--- config.mk ---
export PLATFORM = asap7
export DESIGN_NAME = fp_divider_param
export DESIGN_NICKNAME = d
export VERILOG_FILES = /design/src/rtl/fp_divider_param.sv
export SDC_FILE = /design/constraint.sdc
export NUM_CORES = 1
export LEC_CHECK = 0
export BUFFER_PORTS_ARGS = -buffer_cell BUFx2_ASAP7_75t_R
export CORE_MARGIN = 3
export CORE_UTILIZATION = 50
export CORNER = TC
export CTS_CLUSTER_SIZE = 28
export DETAILED_ROUTE_END_ITERATION = 10
export PLACE_DENSITY = 0.7
export SKIP_LAST_GASP = 1
export SLEW_MARGIN = 5
export SYNTH_ARGS = -nofsm -noshare
export SYNTH_HDL_FRONTEND = slang
export SYNTH_SLANG_ARGS = --single-unit
--- constraint.sdc ---
# times in ps, capacitances in fF
create_clock -name control -period 1050 [get_ports control]
set_input_delay 157.5 -clock control [delete_from_list [all_inputs] [get_ports control]]
set_output_delay 157.5 -clock control [all_outputs]
set_load 2 [all_outputs]
--- src/rtl/fp_divider_param.sv ---
// Parametrised multi-cycle floating-point divider (out = DD / DS).
// Radix-2 restoring mantissa divider with start/busy/out_valid handshake,
// RNE or truncate rounding, flush-to-zero, and overflow/underflow flags.
module fp_divider_param #(
  parameter int EXP_W = 8,
  parameter int MAN_W = 23,
  parameter int BIAS  = 127
) (
  input  logic                 control,
  input  logic                 reset,
  input  logic                 start,
  input  logic                 rnd_mode,
  input  logic [EXP_W+MAN_W:0] DD,
  input  logic [EXP_W+MAN_W:0] DS,
  output logic                 busy,
  output logic                 out_valid,
  output logic [EXP_W+MAN_W:0] out,
  output logic                 exception,
  output logic                 zeroDiv,
  output logic                 overflow,
  output logic                 underflow
);

  localparam int W  = 1 + EXP_W + MAN_W;
  localparam int QW = MAN_W + 4;
  localparam int EW = EXP_W + 2;
  localparam int CW = $clog2(QW);
  localparam logic signed [EW-1:0] EMAX = EW'((2 ** EXP_W) - 1);

  typedef enum logic [2:0] {IDLE, SPECIAL, DIVIDE, NORM, ROUND} state_t;

  state_t                  state, nstate;
  logic [W-1:0]            a, b;
  logic                    rmode, sgn;
  logic signed [EW-1:0]    e;
  logic [MAN_W+1:0]        rem;
  logic [QW-1:0]           q;
  logic [CW-1:0]           cnt;
  logic [MAN_W-1:0]        frac;
  logic                    guard, sticky;

  logic [W-1:0]            opa, opb;
  logic                    a_nan, a_inf, a_zero, b_nan, b_inf, b_zero, is_special;
  logic [W-1:0]            sp_out;
  logic                    sp_exc, sp_zdiv;
  logic [MAN_W+1:0]        dvs, rem_nx;
  logic                    ge;
  logic                    inc, carry;
  logic [MAN_W-1:0]        fsum;
  logic signed [EW-1:0]    e_r;
  logic [W-1:0]            rnd_out;
  logic                    rnd_ovf, rnd_unf;

  assign busy = (state != IDLE);

  // Operand classification and special-case result; looks at the live inputs
  // while idle (to pick the path) and at the latched operands otherwise.
  always_comb begin
    opa = (state == IDLE) ? DD : a;
    opb = (state == IDLE) ? DS : b;
    a_zero = (opa[W-2:MAN_W] == '0);
    a_inf  = (opa[W-2:MAN_W] == '1) && (opa[MAN_W-1:0] == '0);
    a_nan  = (opa[W-2:MAN_W] == '1) && (opa[MAN_W-1:0] != '0);
    b_zero = (opb[W-2:MAN_W] == '0);
    b_inf  = (opb[W-2:MAN_W] == '1) && (opb[MAN_W-1:0] == '0);
    b_nan  = (opb[W-2:MAN_W] == '1) && (opb[MAN_W-1:0] != '0);
    is_special = a_nan | b_nan | a_inf | b_inf | a_zero | b_zero;
    sp_out  = {opa[W-1] ^ opb[W-1], {(W-1){1'b0}}};
    sp_exc  = 1'b0;
    sp_zdiv = 1'b0;
    if (a_nan || b_nan || (a_zero && b_zero) || (a_inf && b_inf)) begin
      sp_out = {1'b0, {EXP_W{1'b1}}, 1'b1, {(MAN_W-1){1'b0}}};
      sp_exc = 1'b1;
    end else if (b_zero && !a_inf) begin
      sp_out  = {opa[W-1] ^ opb[W-1], {EXP_W{1'b1}}, {MAN_W{1'b0}}};
      sp_exc  = 1'b1;
      sp_zdiv = 1'b1;
    end else if (a_inf) begin
      sp_out = {opa[W-1] ^ opb[W-1], {EXP_W{1'b1}}, {MAN_W{1'b0}}};
    end
  end

  // One restoring-division step: subtract the divisor when it fits.
  always_comb begin
    dvs    = {1'b0, 1'b1, b[MAN_W-1:0]};
    ge     = (rem >= dvs);
    rem_nx = ge ? ((rem - dvs) << 1) : (rem << 1);
  end

  // Rounding, exponent range check and result packing.
  always_comb begin
    inc           = !rmode && guard && (sticky || frac[0]);
    {carry, fsum} = {1'b0, frac} + {{MAN_W{1'b0}}, inc};
    e_r           = e + $signed({{(EW-1){1'b0}}, carry});
    rnd_ovf       = 1'b0;
    rnd_unf       = 1'b0;
    rnd_out       = {sgn, e_r[EXP_W-1:0], fsum};
    if (!e_r[EW-1] && (e_r >= EMAX)) begin
      rnd_out = {sgn, {EXP_W{1'b1}}, {MAN_W{1'b0}}};
      rnd_ovf = 1'b1;
    end else if (e_r[EW-1] || (e_r == '0)) begin
      rnd_out = {sgn, {(W-1){1'b0}}};
      rnd_unf = 1'b1;
    end
  end

  // State register.
  always_ff @(posedge control or negedge reset) begin
    if (!reset) state <= IDLE;
    else        state <= nstate;
  end

  // Next-state sequencing.
  always_comb begin
    nstate = state;
    case (state)
      IDLE:    if (start) nstate = is_special ? SPECIAL : DIVIDE;
      SPECIAL: nstate = IDLE;
      DIVIDE:  if (cnt == CW'(QW - 1)) nstate = NORM;
      NORM:    nstate = ROUND;
      ROUND:   nstate = IDLE;
      default: nstate = IDLE;
    endcase
  end

  // Datapath: operand latch, quotient accumulation, normalisation, result registers.
  always_ff @(posedge control or negedge reset) begin
    if (!reset) begin
      a <= '0; b <= '0; rmode <= 1'b0; sgn <= 1'b0; e <= '0;
      rem <= '0; q <= '0; cnt <= '0;
      frac <= '0; guard <= 1'b0; sticky <= 1'b0;
      out <= '0; out_valid <= 1'b0;
      exception <= 1'b0; zeroDiv <= 1'b0; overflow <= 1'b0; underflow <= 1'b0;
    end else begin
      out_valid <= 1'b0;
      case (state)
        IDLE: if (start) begin
          a     <= DD;
          b     <= DS;
          rmode <= rnd_mode;
          sgn   <= DD[W-1] ^ DS[W-1];
          e     <= {2'b00, DD[W-2:MAN_W]} - {2'b00, DS[W-2:MAN_W]} + EW'(BIAS);
          rem   <= {1'b0, 1'b1, DD[MAN_W-1:0]};
          q     <= '0;
          cnt   <= '0;
        end
        SPECIAL: begin
          out       <= sp_out;
          exception <= sp_exc;
          zeroDiv   <= sp_zdiv;
          overflow  <= 1'b0;
          underflow <= 1'b0;
          out_valid <= 1'b1;
        end
        DIVIDE: begin
          rem <= rem_nx;
          q   <= {q[QW-2:0], ge};
          cnt <= cnt + CW'(1);
        end
        NORM: begin
          // Both alignments are selected directly rather than shifting first,
          // so every quotient bit lands in fraction, guard or sticky.
          if (q[QW-1]) begin
            frac   <= q[QW-2:3];
            guard  <= q[2];
            sticky <= (rem != '0) | q[1] | q[0];
          end else begin
            frac   <= q[QW-3:2];
            guard  <= q[1];
            sticky <= (rem != '0) | q[0];
            e      <= e - EW'(1);
          end
        end
        ROUND: begin
          out       <= rnd_out;
          exception <= rnd_ovf;
          zeroDiv   <= 1'b0;
          overflow  <= rnd_ovf;
          underflow <= rnd_unf;
          out_valid <= 1'b1;
        end
        default: ;
      endcase
    end
  end

endmodule

==> results of run 1 <==
-- through the flow --
stage | cells | area [um2] | total power, mW
4_1_cts | 1654 | 201.5 | 1.321
2_1_floorplan | 1448 | 187.5 | 1.062
5_1_grt | 1656 | 202.4 | 1.372
3_5_place_dp | 1622 | 194.2 | 1.140
3_3_place_gp | 1622 | 194.2 | 1.133
6_report | 1656 | 202.4 | 1.325
-- kinds of logic after synthesis --
kind of cell / Yosys count / synth area share
xor gates and xnor gates: 82 / 0.07375
AOI/OAI and AO/OA: 359 / 0.2357
DFF: 198 / 0.4195
and+or+nand+nor: 357 / 0.1855
adders and majority gates: 18 / 0.01402
other: 1 / 0.0002445
buffers and inverters: 236 / 0.07131
-- layer usage --
layer  wire length [um]  vias to the layer above  track usage
M1                    -                     4712            -
M2                 1454                     7392       0.1726
M3                 2019                      795       0.1585
M4                  508                       82      0.03197
M5                   90                        0      0.01404
M6                    0                        0            0
M7                    0                        -            0
-- state kept, by name, indices dropped and copies added, names as in the netlist, 3 cells and up --
signal,count
a,32
b,32
out,32
q,27
state,3
cnt,5
frac,23
rem,25
e,10
-- synthesized netlist by cell type (all sizes together) (2+ instances only) --
library cell / number / share of area
DFFASRHQN: 198 / 0.42
INV: 160 / 0.039
AO21: 133 / 0.065
BUF: 76 / 0.032
XNOR2: 71 / 0.064
NOR2: 69 / 0.034
NAND2: 67 / 0.033
AND2: 46 / 0.023
AO32: 44 / 0.029
AND3: 39 / 0.019
OA211: 37 / 0.024
OR3: 35 / 0.017
OR2: 27 / 0.013
AO22: 26 / 0.019
OAI21: 22 / 0.014
AND4: 20 / 0.011
OA21: 19 / 0.011
OR4: 19 / 0.011
AO222: 16 / 0.016
MAJ: 16 / 0.012
OR5: 16 / 0.010
AOI21: 15 / 0.0098
AND5: 14 / 0.0091
AO31: 13 / 0.017
XOR2: 11 / 0.0099
OA22: 10 / 0.0081
NAND3: 5 / 0.0045
AO221: 4 / 0.0033
AOI22: 4 / 0.0033
OAI22: 4 / 0.0033
AO211: 3 / 0.0039
AOI211: 3 / 0.0029
AO33: 2 / 0.0016
FA: 2 / 0.0023
-- report_power, final --
part / internal, mW / leakage [nW] / switching (mW)
Clock: 0.0793 / 7.79 / 0.102
Combinational: 0.383 / 94.4 / 0.349
Sequential: 0.308 / 31.7 / 0.104
Total: 0.771 / 134 / 0.554
-- path summary, 6_finish.rpt --
| check | startpoint | depth (start not counted) | slack [ps] | to |
|---|---|---|---|---|
| max in group asynchronous | reset | 3 | 787 | b[13] |
| min in group asynchronous | reset | 1 | 79 | out[29] |
| hold reg to reg | sticky | 1 | 58 | sticky |
| setup / recovery | state[1] | 4 | 503 | busy |
| setup reg to reg | state[1] | 11 | 503 | out[26] |
| hold / removal | sticky | 1 | 58 | sticky |
-- layout make-up --
type | count | share of cell area
Tap cell | 138 | 0.01989
Tie cell | 198 | 0.04280
Inverter | 160 | 0.03458
Clock inverter | 15 | 0.01924
Multi-Input combinational cell | 816 | 0.4500
Timing Repair Buffer | 114 | 0.04597
Sequential cell | 198 | 0.3709
Clock buffer | 17 | 0.01664
-- worst reg2reg max path: cells and delay by family (launching register included) --
kind | cells | stage delay, ps
AO/OA/AOI/OAI | 5 | 164
buffers and inverters | 3 | 140
AND/OR/NAND/NOR | 3 | 133
flip-flops | 1 | 102
==> summary.txt, run 1 <==
outcome = completed
later-pin clock latency in the skew report = 91 ps
global-route wire length before repair = 6.216 mm
Via density = 7.839
DR WL/cell = 2.459 um
CTS tree = built
core area = 351.1 um2
Overflow after GRT = 0
Fillers = 1,817
hold_ws = 57.75 ps
RSZ-0062 raised after global routing = no
Area growth, synth to finish = 13.10%
crit path DAT = 390 ps
Final TNS setup = 0 ps
number of distinct library cells after synthesis = 48
pre-CTS setup slack = 513.0 ps
H-tree depth = 4
Post-DRT Antenna Nets = 0
commonest cells after routing, fill and taps aside = DFFASRHQNx1 (198), TIEHIx1 (198), INVx1 (160)
Tightest Pin Transition = 308.4 ps
DRT Pass-1 Iters = 4
final core area utilization = 0.5763
gpl congestion = 0.5738
Crit path largest cell delay = 102 ps
Pleak = 133.9 nW
Hold Vio Cnt, Final = 0
die height = 24.92 um
Worst VDD drop = 0.002120 V
Inserted Diodes = 0
Gate Count Post-Synth = 1,251
clock transition at the registers of the reported paths = 23 ps
global-route usage over all layers = 0.07759
CTS Buf Count = 17
Max Fclk = 1.827 GHz
cts hold-fix bufs = 0
Clock Tree Root = BUFx4
vias = 12,980
CP startpoint kind = flip-flop
Final HPWL DP = 3.003 mm
DR iter-0 viols = 378
final setup violating endpoints = 0
nets@finish = 1,575
Ports = 106
FP Rows = 69
Post-Synthesis Cell Area = 178.9 um2
Pwr per Cell Area = 6550 mW/mm2
area of the multi-input gates = 91.05 um2
Primary FF master, synth = DFFASRHQNx1
syn_area_per_cell = 0.1430 um2
flops & latches, synth = 198
Worst Setup End Kind = primary output
CP Data Required Time = 893 ps
CP cell instances = AND3x1 -> BUFx3 -> INVx1 -> BUFx2
Residual DRC = 0
total wire length = 4.072 mm
largest net degree at the start of global routing = 130
Starting Density = 0.5096
Max Root-Sink Buffers = 2
Port Buffers = 105
register area share after synthesis = 0.4195
Ys Warns = 1
Post-CTS Setup Bufs = 0
Worst Skew = 7.257 ps
Die Wd = 24.92 um
vias in the first global route = 11,380
Die Footprint = 620.8 um2
Max Slew Vio Count = 0
Crit path buffers/inverters = 3
asr flop ratio synth = 1.000
Worst path slowest cell = DFFASRHQNx1
Max-slew headroom = 0.03614
Register Area = 75.06 um2
share of cells above drive strength 1 = 0.2813
crit path kind = flip-flop to primary output
Worst path top cell family by delay = buffers and inverters
minimum clock period = 547.2 ps
worst-path fanout max = 31
post-cts sizing count = 0
Final period util = 0.5212
CTS Sinks = 198
Hold Path Class = flip-flop to flip-flop
max-cap violations = 0
final worst slack = 502.8 ps
Power figures use the tool's default switching activity.
==> run 2: changes to the inputs <==
--- a/config.mk
+++ b/config.mk
@@ -11,7 +11,7 @@
 export CORNER = TC
 export CTS_CLUSTER_SIZE = 28
 export DETAILED_ROUTE_END_ITERATION = 10
-export PLACE_DENSITY = 0.7
+export PLACE_DENSITY = 0.73
 export SKIP_LAST_GASP = 1
 export SLEW_MARGIN = 5
 export SYNTH_ARGS = -nofsm -noshare
==> constraint.sdc (replaced) <==
# times in ps, capacitances in fF
create_clock -name control -period 465 [get_ports control]
set_input_delay 69.75 -clock control [delete_from_list [all_inputs] [get_ports control]]
set_output_delay 69.75 -clock control [all_outputs]
set_load 2 [all_outputs]
==> run 2 against run 1 <==
Hold slack worse by 52 ps. Die area is the same. Utilization grew 1.3 points. Highest routed layer unchanged. Count of clock-buffer cells in the layout is the same. Total power up 130%. Critical endpoint is now out[24]. Largest power group unchanged. Global-route usage is essentially flat.
==> summary.txt, run 2 (synthesis gave the netlist of run 1 again) <==
outcome = completed (unchanged)
final setup violating endpoints = 0 (unchanged)
Final HPWL DP = 3.068 mm (was 3.003 mm)
Tightest Pin Transition = 266.8 ps (was 308.4 ps)
vias = 13,080 (was 12,980)
Pint = 1.778 mW (was 0.7709 mW)
Max-slew headroom = 0.1662 (was 0.03614)
Max Root-Sink Buffers = 2 (unchanged)
clock power share = 0.132 (was 0.136)
share of cells above drive strength 1 = 0.3119 (was 0.2813)
Ports = 106 (unchanged)
Detail Route M4 WL = 508 um (unchanged)
Inserted Diodes = 0 (unchanged)
Max Slew Vio Count = 0 (unchanged)
Starting Density = 0.5096 (unchanged)
Max Fclk = 2.200 GHz
CTS Sinks = 198 (unchanged)
DRT Pass-1 Iters = 4 (unchanged)
Final Cell Area = 206.9 um2 (was 202.4 um2)
FP Rows = 69 (unchanged)
global-route usage over all layers = 0.07745 (was 0.07759)
final worst slack = 10.42 ps (was 502.8 ps)
logic gate share of total power = 0.571 (was 0.553)
Residual DRC = 0 (unchanged)
Pwr per Cell Area = 14,650 mW/mm2 (was 6550 mW/mm2)
overall power = 3.030 mW (was 1.325 mW)
Fillers = 1,811 (was 1,817)
global-route wire length before repair = 6.227 mm (was 6.216 mm)
pre-CTS setup slack = 4.901 ps (was 513.0 ps)
Port Buffers = 105 (unchanged)
max-cap violations = 0 (unchanged)
Worst Skew = 7.339 ps (was 7.257 ps)
Worst VDD drop = 0.005431 V (was 0.002120 V)
vias in the first global route = 11,660 (was 11,380)
CP Data Required Time = 547 ps (was 893 ps)
Worst Setup End Kind = flip-flop (was primary output)
Hold Vio Cnt, Final = 0 (unchanged)
Area growth, synth to finish = 15.64% (was 13.10%)
switching pwr = 1.252 mW (was 0.5543 mW)
crit path kind = flip-flop to flip-flop (was flip-flop to primary output)
Final period util = 0.9776
Final TNS setup = 0 ps (unchanged)
CTS tree = built (unchanged)
Post-DRT Antenna Nets = 0 (unchanged)
later-pin clock latency in the skew report = 90 ps (was 91 ps)
Overflow after GRT = 0 (unchanged)
placed instance area = 197.6 um2 (was 194.2 um2)
worst-path fanout max = 13 (was 31)
die height = 24.92 um (unchanged)
DR WL/cell = 2.358 um (was 2.459 um)
Hold Path Class = primary input to flip-flop (was flip-flop to flip-flop)
Clock Tree Root = BUFx4 (unchanged)
length of routed M3 wiring = 2.022 mm (was 2.019 mm)
Die Footprint = 620.8 um2 (unchanged)
RSZ-0062 raised after global routing = no (unchanged)
H-tree depth = 4 (unchanged)
WL M2 = 1.374 mm (was 1.454 mm)
gpl congestion = 0.5941 (was 0.5738)
Largest regs = a (32), b (32), out (32) (unchanged)
nets@finish = 1,641 (was 1,575)
hold_ws = 6.014 ps (was 57.75 ps)
DR iter-0 viols = 400 (was 378)
Via density = 7.594 (was 7.839)
clock transition at the registers of the reported paths = 20 ps (was 23 ps)
Die Wd = 24.92 um (unchanged)
CP startpoint kind = flip-flop (unchanged)
crit path DAT = 537 ps (was 390 ps)
largest net degree at the start of global routing = 130 (unchanged)
core area = 351.1 um2 (unchanged)
total wire length = 4.060 mm (was 4.072 mm)
sequential group share of total power = 0.298 (was 0.311)
reg2reg setup slack = 10 ps (was 503 ps)
commonest cells after routing, fill and taps aside = DFFASRHQNx1 (198), TIEHIx1 (198), INVx1 (159) (was DFFASRHQNx1 (198), TIEHIx1 (198), INVx1 (160))
CTS Buf Count = 17 (unchanged)
minimum clock period = 454.6 ps
Switching Share = 0.4131 (was 0.4182)
Pleak = 141.6 nW (was 133.9 nW)
run 2: changes by cell type in the layout (fill, tap and decap cells not counted), moves of 2 or more:
cell        change
BUFx3          +33
BUFx2          +30
BUFx6f          +2
CKINVDCx10      -2
CKINVDCx8       -2
INVx6           +2
run 2: stage by stage:
step,cells,util
after detailed placement,1658,0.5628
after floorplan,1448,-
after CTS,1706,0.5845
after global routing,1722,0.5893
final,1722,0.5893
after global placement,1658,0.5628
run 2: repair_timing:
action,in CTS,in global routing
cloned,0,0
endpoints found under the setup margin,3,17
gates resized for setup,1,2
pin swaps,0,2
hold endpoints to repair,16,17
hold buffers,16,14
setup buffers,0,1
run 2: worst max-delay path, cell delays in order (launching register included):
cell and delay [ps]:
DFFASRHQNx1 62, OR4x1 41, OR3x1 34, OR5x1 61, OR3x1 37, OR5x1 48
XNOR2x1 28, AO21x1 25, AND3x4 35, BUFx4f 27, AND2x2 23, OA22x2 25
run 2: path summary, 6_finish.rpt:
| kind | start | end | cells past startpoint |
|---|---|---|---|
| max | frac[14] | out[24] | 11 |
| min | DD[15] | a[15] | 2 |
| max reg2reg | frac[14] | out[24] | 11 |
| min reg2reg | q[2] | q[2] | 1 |
| max in group asynchronous | reset | b[22] | 3 |
| min in group asynchronous | reset | out[29] | 2 |
run 2: power by group through the flow:
stage / registers, mW / clock network [mW] / logic [mW]
2_1_floorplan: 0.848 / 0 / 1.55
3_3_place_gp: 0.910 / 0 / 1.69
3_5_place_dp: 0.913 / 0 / 1.70
4_1_cts: 0.901 / 0.401 / 1.71
5_1_grt: 0.916 / 0.416 / 1.81
6_report: 0.903 / 0.399 / 1.73
run 2: area by class of cell:
cell class                      count  area [um2]  area share
Clock buffer                       17       3.368     0.01628
Tap cell                          138       4.024     0.01945
Timing Repair Buffer              180       14.55     0.07033
Inverter                          160       7.013     0.03390
Tie cell                          198       8.661     0.04186
Clock inverter                     15       3.062     0.01480
Multi-Input combinational cell    816       91.15      0.4406
Sequential cell                   198       75.06      0.3628
run 2: layer usage:
metal,share of wire,vias to the layer above,track usage
M5,0.038,0,0.02190
M2,0.34,7319,0.1661
M7,0,-,0
M3,0.50,813,0.1580
M6,0,0,0
M1,-,4845,-
M4,0.13,100,0.03128
==> run 3: changes to the inputs <==
--- a/config.mk
+++ b/config.mk
@@ -5,10 +5,12 @@
 export SDC_FILE = /design/constraint.sdc
 export NUM_CORES = 1
 export LEC_CHECK = 0
+export ABC_AREA = 1
 export BUFFER_PORTS_ARGS = -buffer_cell BUFx2_ASAP7_75t_R
 export CORE_MARGIN = 3
 export CORE_UTILIZATION = 50
 export CORNER = TC
+export CTS_CLUSTER_DIAMETER = 10
 export CTS_CLUSTER_SIZE = 28
 export DETAILED_ROUTE_END_ITERATION = 10
 export PLACE_DENSITY = 0.73
==> run 3 against run 2 <==
Synthesized cell count grew 18%. Sequential power fell by 3.0%. Count of clock-buffer cells in the layout is the same. Area after synthesis increased by 8.8%. First-iteration DRC count decreased by 18%. Largest cell class unchanged.
==> summary.txt, run 3 <==
outcome = completed (unchanged)
asr flop ratio synth = 1.000 (unchanged)
Max Fclk = 2.296 GHz (was 2.200 GHz)
Post-Synthesis Cell Area = 194.7 um2 (was 178.9 um2)
logic gate share of total power = 0.610 (was 0.571)
top area cells in the synthesized netlist = DFFASRHQNx1 (39%), AO21x1 (8.4%), NOR2x1 (7.3%), NAND2x1 (5.2%), INVx1 (5.1%) (was DFFASRHQNx1 (42%), AO21x1 (6.5%), XNOR2x2 (6.1%), INVx1 (3.9%), NOR2x1 (3.4%))
cts hold-fix bufs = 5 (was 16)
CP Data Required Time = 529 ps (was 547 ps)
switching pwr = 1.480 mW (was 1.252 mW)
Via density = 7.073 (was 7.594)
crit path kind = flip-flop to flip-flop (unchanged)
Primary FF master, synth = DFFASRHQNx1 (unchanged)
Switching Share = 0.4534 (was 0.4131)
Residual DRC = 0 (unchanged)
Ys Warns = 1 (unchanged)
core area = 383.2 um2 (was 351.1 um2)
CTS tree = built (unchanged)
Port Buffers = 105 (unchanged)
DR iter-0 viols = 329 (was 400)
Worst Skew = 7.414 ps (was 7.339 ps)
Final HPWL DP = 3.193 mm (was 3.068 mm)
Pint = 1.784 mW (was 1.778 mW)
post-cts sizing count = 0 (was 1)
FP Rows = 72 (was 69)
DR WL/cell = 2.078 um (was 2.358 um)
Max Slew Vio Count = 0 (unchanged)
vias = 13,700 (was 13,080)
RSZ-0062 raised after global routing = no (unchanged)
Pleak = 146.2 nW (was 141.6 nW)
final core area utilization = 0.5741 (was 0.5893)
max-cap violations = 0 (unchanged)
Final period util = 0.9365 (was 0.9776)
Overflow after GRT = 0 (unchanged)
top-count cell post-synth = INVx1 (was DFFASRHQNx1)
gpl congestion = 0.5843 (was 0.5941)
Die Wd = 25.73 um (was 24.92 um)
length of routed M3 wiring = 2.025 mm (was 2.022 mm)
Final TNS setup = 0 ps (unchanged)
H-tree depth = 4 (unchanged)
minimum clock period = 435.5 ps (was 454.6 ps)
sequential group share of total power = 0.268 (was 0.298)
Area growth, synth to finish = 12.97% (was 15.64%)
commonest non-fill, non-tap cell in the layout = INVx1
DRT Pass-1 Iters = 4 (unchanged)
area fraction of the dominant cell type after synthesis = 0.3854 (was 0.4195)
WL M2 = 1.429 mm (was 1.374 mm)
Inserted Diodes = 0 (unchanged)
largest net degree at the start of global routing = 75 (was 130)
clock power share = 0.121 (was 0.132)
Worst path top cell family by delay = simple AND/OR/NAND/NOR gates (unchanged)
CTS Buf Count = 17 (unchanged)
Worst path slowest cell = DFFASRHQNx1 (unchanged)
flops & latches, synth = 198 (unchanged)
number of distinct library cells after synthesis = 42 (was 48)
most common library cells after synthesis = INVx1 (227), DFFASRHQNx1 (198), AO21x1 (188) (was DFFASRHQNx1 (198), INVx1 (160), AO21x1 (132))
Hold Vio Cnt, Final = 0 (unchanged)
commonest cells after routing, fill and taps aside = INVx1 (227), DFFASRHQNx1 (198), TIEHIx1 (198) (was DFFASRHQNx1 (198), TIEHIx1 (198), INVx1 (159))
CP cell instances = NOR2x2 -> NAND2x2 -> NOR2x1 -> NAND2x2 -> NOR3x2 -> XOR2x2 -> NOR2x1 -> NAND2x1 -> NOR3x1 -> AOI21x1 -> NAND2x2 -> BUFx6f -> OAI22x1 (was OR4x1 -> OR3x1 -> OR5x1 -> OR3x1 -> OR5x1 -> XNOR2x1 -> AO21x1 -> AND3x4 -> BUFx4f -> AND2x2 -> OA22x2)
Hold Path Class = primary input to flip-flop (unchanged)
final setup violating endpoints = 0 (unchanged)
Clock Tree Root = BUFx4 (unchanged)
vias in the first global route = 12,570 (was 11,660)
Worst Setup End Kind = flip-flop (unchanged)
die height = 25.73 um (was 24.92 um)
Ports = 106 (unchanged)
register area share after synthesis = 0.3854 (was 0.4195)
Tightest Pin Transition = 200.7 ps (was 266.8 ps)
Detail Route M4 WL = 446 um (was 508 um)
Starting Density = 0.5082 (was 0.5096)
nets@finish = 1,850 (was 1,641)
Post-DRT Antenna Nets = 0 (unchanged)
Die Footprint = 662.2 um2 (was 620.8 um2)
syn_area_per_cell = 0.1318 um2 (was 0.1430 um2)
Crit path largest cell delay = 82 ps (was 62 ps)
Post-CTS Setup Bufs = 0 (unchanged)
Max-slew headroom = 0.3728 (was 0.1662)
Gate Count Post-Synth = 1,478 (was 1,251)
total wire length = 4.026 mm (was 4.060 mm)
area leader, netlist = DFFASRHQNx1 (unchanged)
CTS Sinks = 198 (unchanged)
share of cells above drive strength 1 = 0.2186 (was 0.3119)
later-pin clock latency in the skew report = 91 ps (was 90 ps)
Max Root-Sink Buffers = 2 (unchanged)
worst-path fanout max = 9 (was 13)
crit path DAT = 500 ps (was 537 ps)
CP startpoint kind = flip-flop (unchanged)
Top cell by count, worst path = NAND2x2
clock transition at the registers of the reported paths = 21 ps (was 20 ps)
Largest regs = a (32), b (32), out (32) (unchanged)
Crit path buffers/inverters = 1 (unchanged)
global-route wire length before repair = 6.373 mm (was 6.227 mm)
global-route usage over all layers = 0.07261 (was 0.07745)
Worst VDD drop = 0.005969 V (was 0.005431 V)
Pwr per Cell Area = 14,840 mW/mm2 (was 14,650 mW/mm2)
run 3: area by class of cell:
cell class,instances,area (um2)
repair buffers,149,11.68
fillers,2053,163.2
clock buffers,17,3.368
inverters,234,10.37
well taps,144,4.199
flip-flops and latches,198,75.06
tie cells,198,8.661
multi-input cells,982,103.9
clock inverters,15,2.799
run 3: stage by stage:
step           hold slack [ps]  area (um2)  setup WS [ps]  instances  total power [mW]
3_3_place_gp             57.93       212.4          45.80       1886             2.854
6_report                 5.492       220.0          29.54       1937             3.265
3_5_place_dp             58.04       212.4          40.97       1886             2.874
4_1_cts                 0.1274       219.0          32.46       1923             3.270
2_1_floorplan            48.59       203.3          73.53       1675             2.659
5_1_grt                0.01041       220.0          13.50       1937             3.399
run 3: tightest hold or removal path, stage by stage:
cell,delay (ps)
BUFx2,19
AOI22x1,11
NAND2x1,9
run 3: final timing paths:
path,start,endpoint,slack (ps),cells past startpoint
worst max-delay path,frac[17],out[18],30,13
worst min-delay path,DD[21],rem[21],5,3
worst max register to register,frac[17],out[18],30,13
worst min register to register,out[5],out[5],57,1
max in group asynchronous,reset,rem[15],298,3
min in group asynchronous,reset,out[30],10,2
run 3: logic make-up (layout without fill, tap and decap cells):
kind of cell               Yosys count  in the layout  synth area share
and+or+nand+nor                    496            496            0.2447
adders and majority gates            3              3          0.002770
DFF                                198            198            0.3854
other                                1            198         0.0002246
AOI/OAI and AO/OA                  402            402            0.2192
xor gates and xnor gates            81             81           0.06671
buffers and inverters              297            415           0.08101
run 3: power by group through the flow:
stage	sequential, mW	clock [mW]	combinational [mW]
floorplan	0.863	0	1.80
global placement	0.884	0	1.97
detailed placement	0.888	0	1.99
CTS	0.877	0.401	1.99
global route	0.889	0.417	2.09
finish	0.876	0.396	1.99
run 3: per-layer routing:
layer / part of all wire / up-vias / GRT usage
M7: 0 / - / 0
M6: 0 / 0 / 0
M5: 0.031 / 0 / 0.01895
M4: 0.11 / 106 / 0.02469
M3: 0.50 / 770 / 0.1494
M2: 0.35 / 7548 / 0.1594
M1: - / 5277 / -
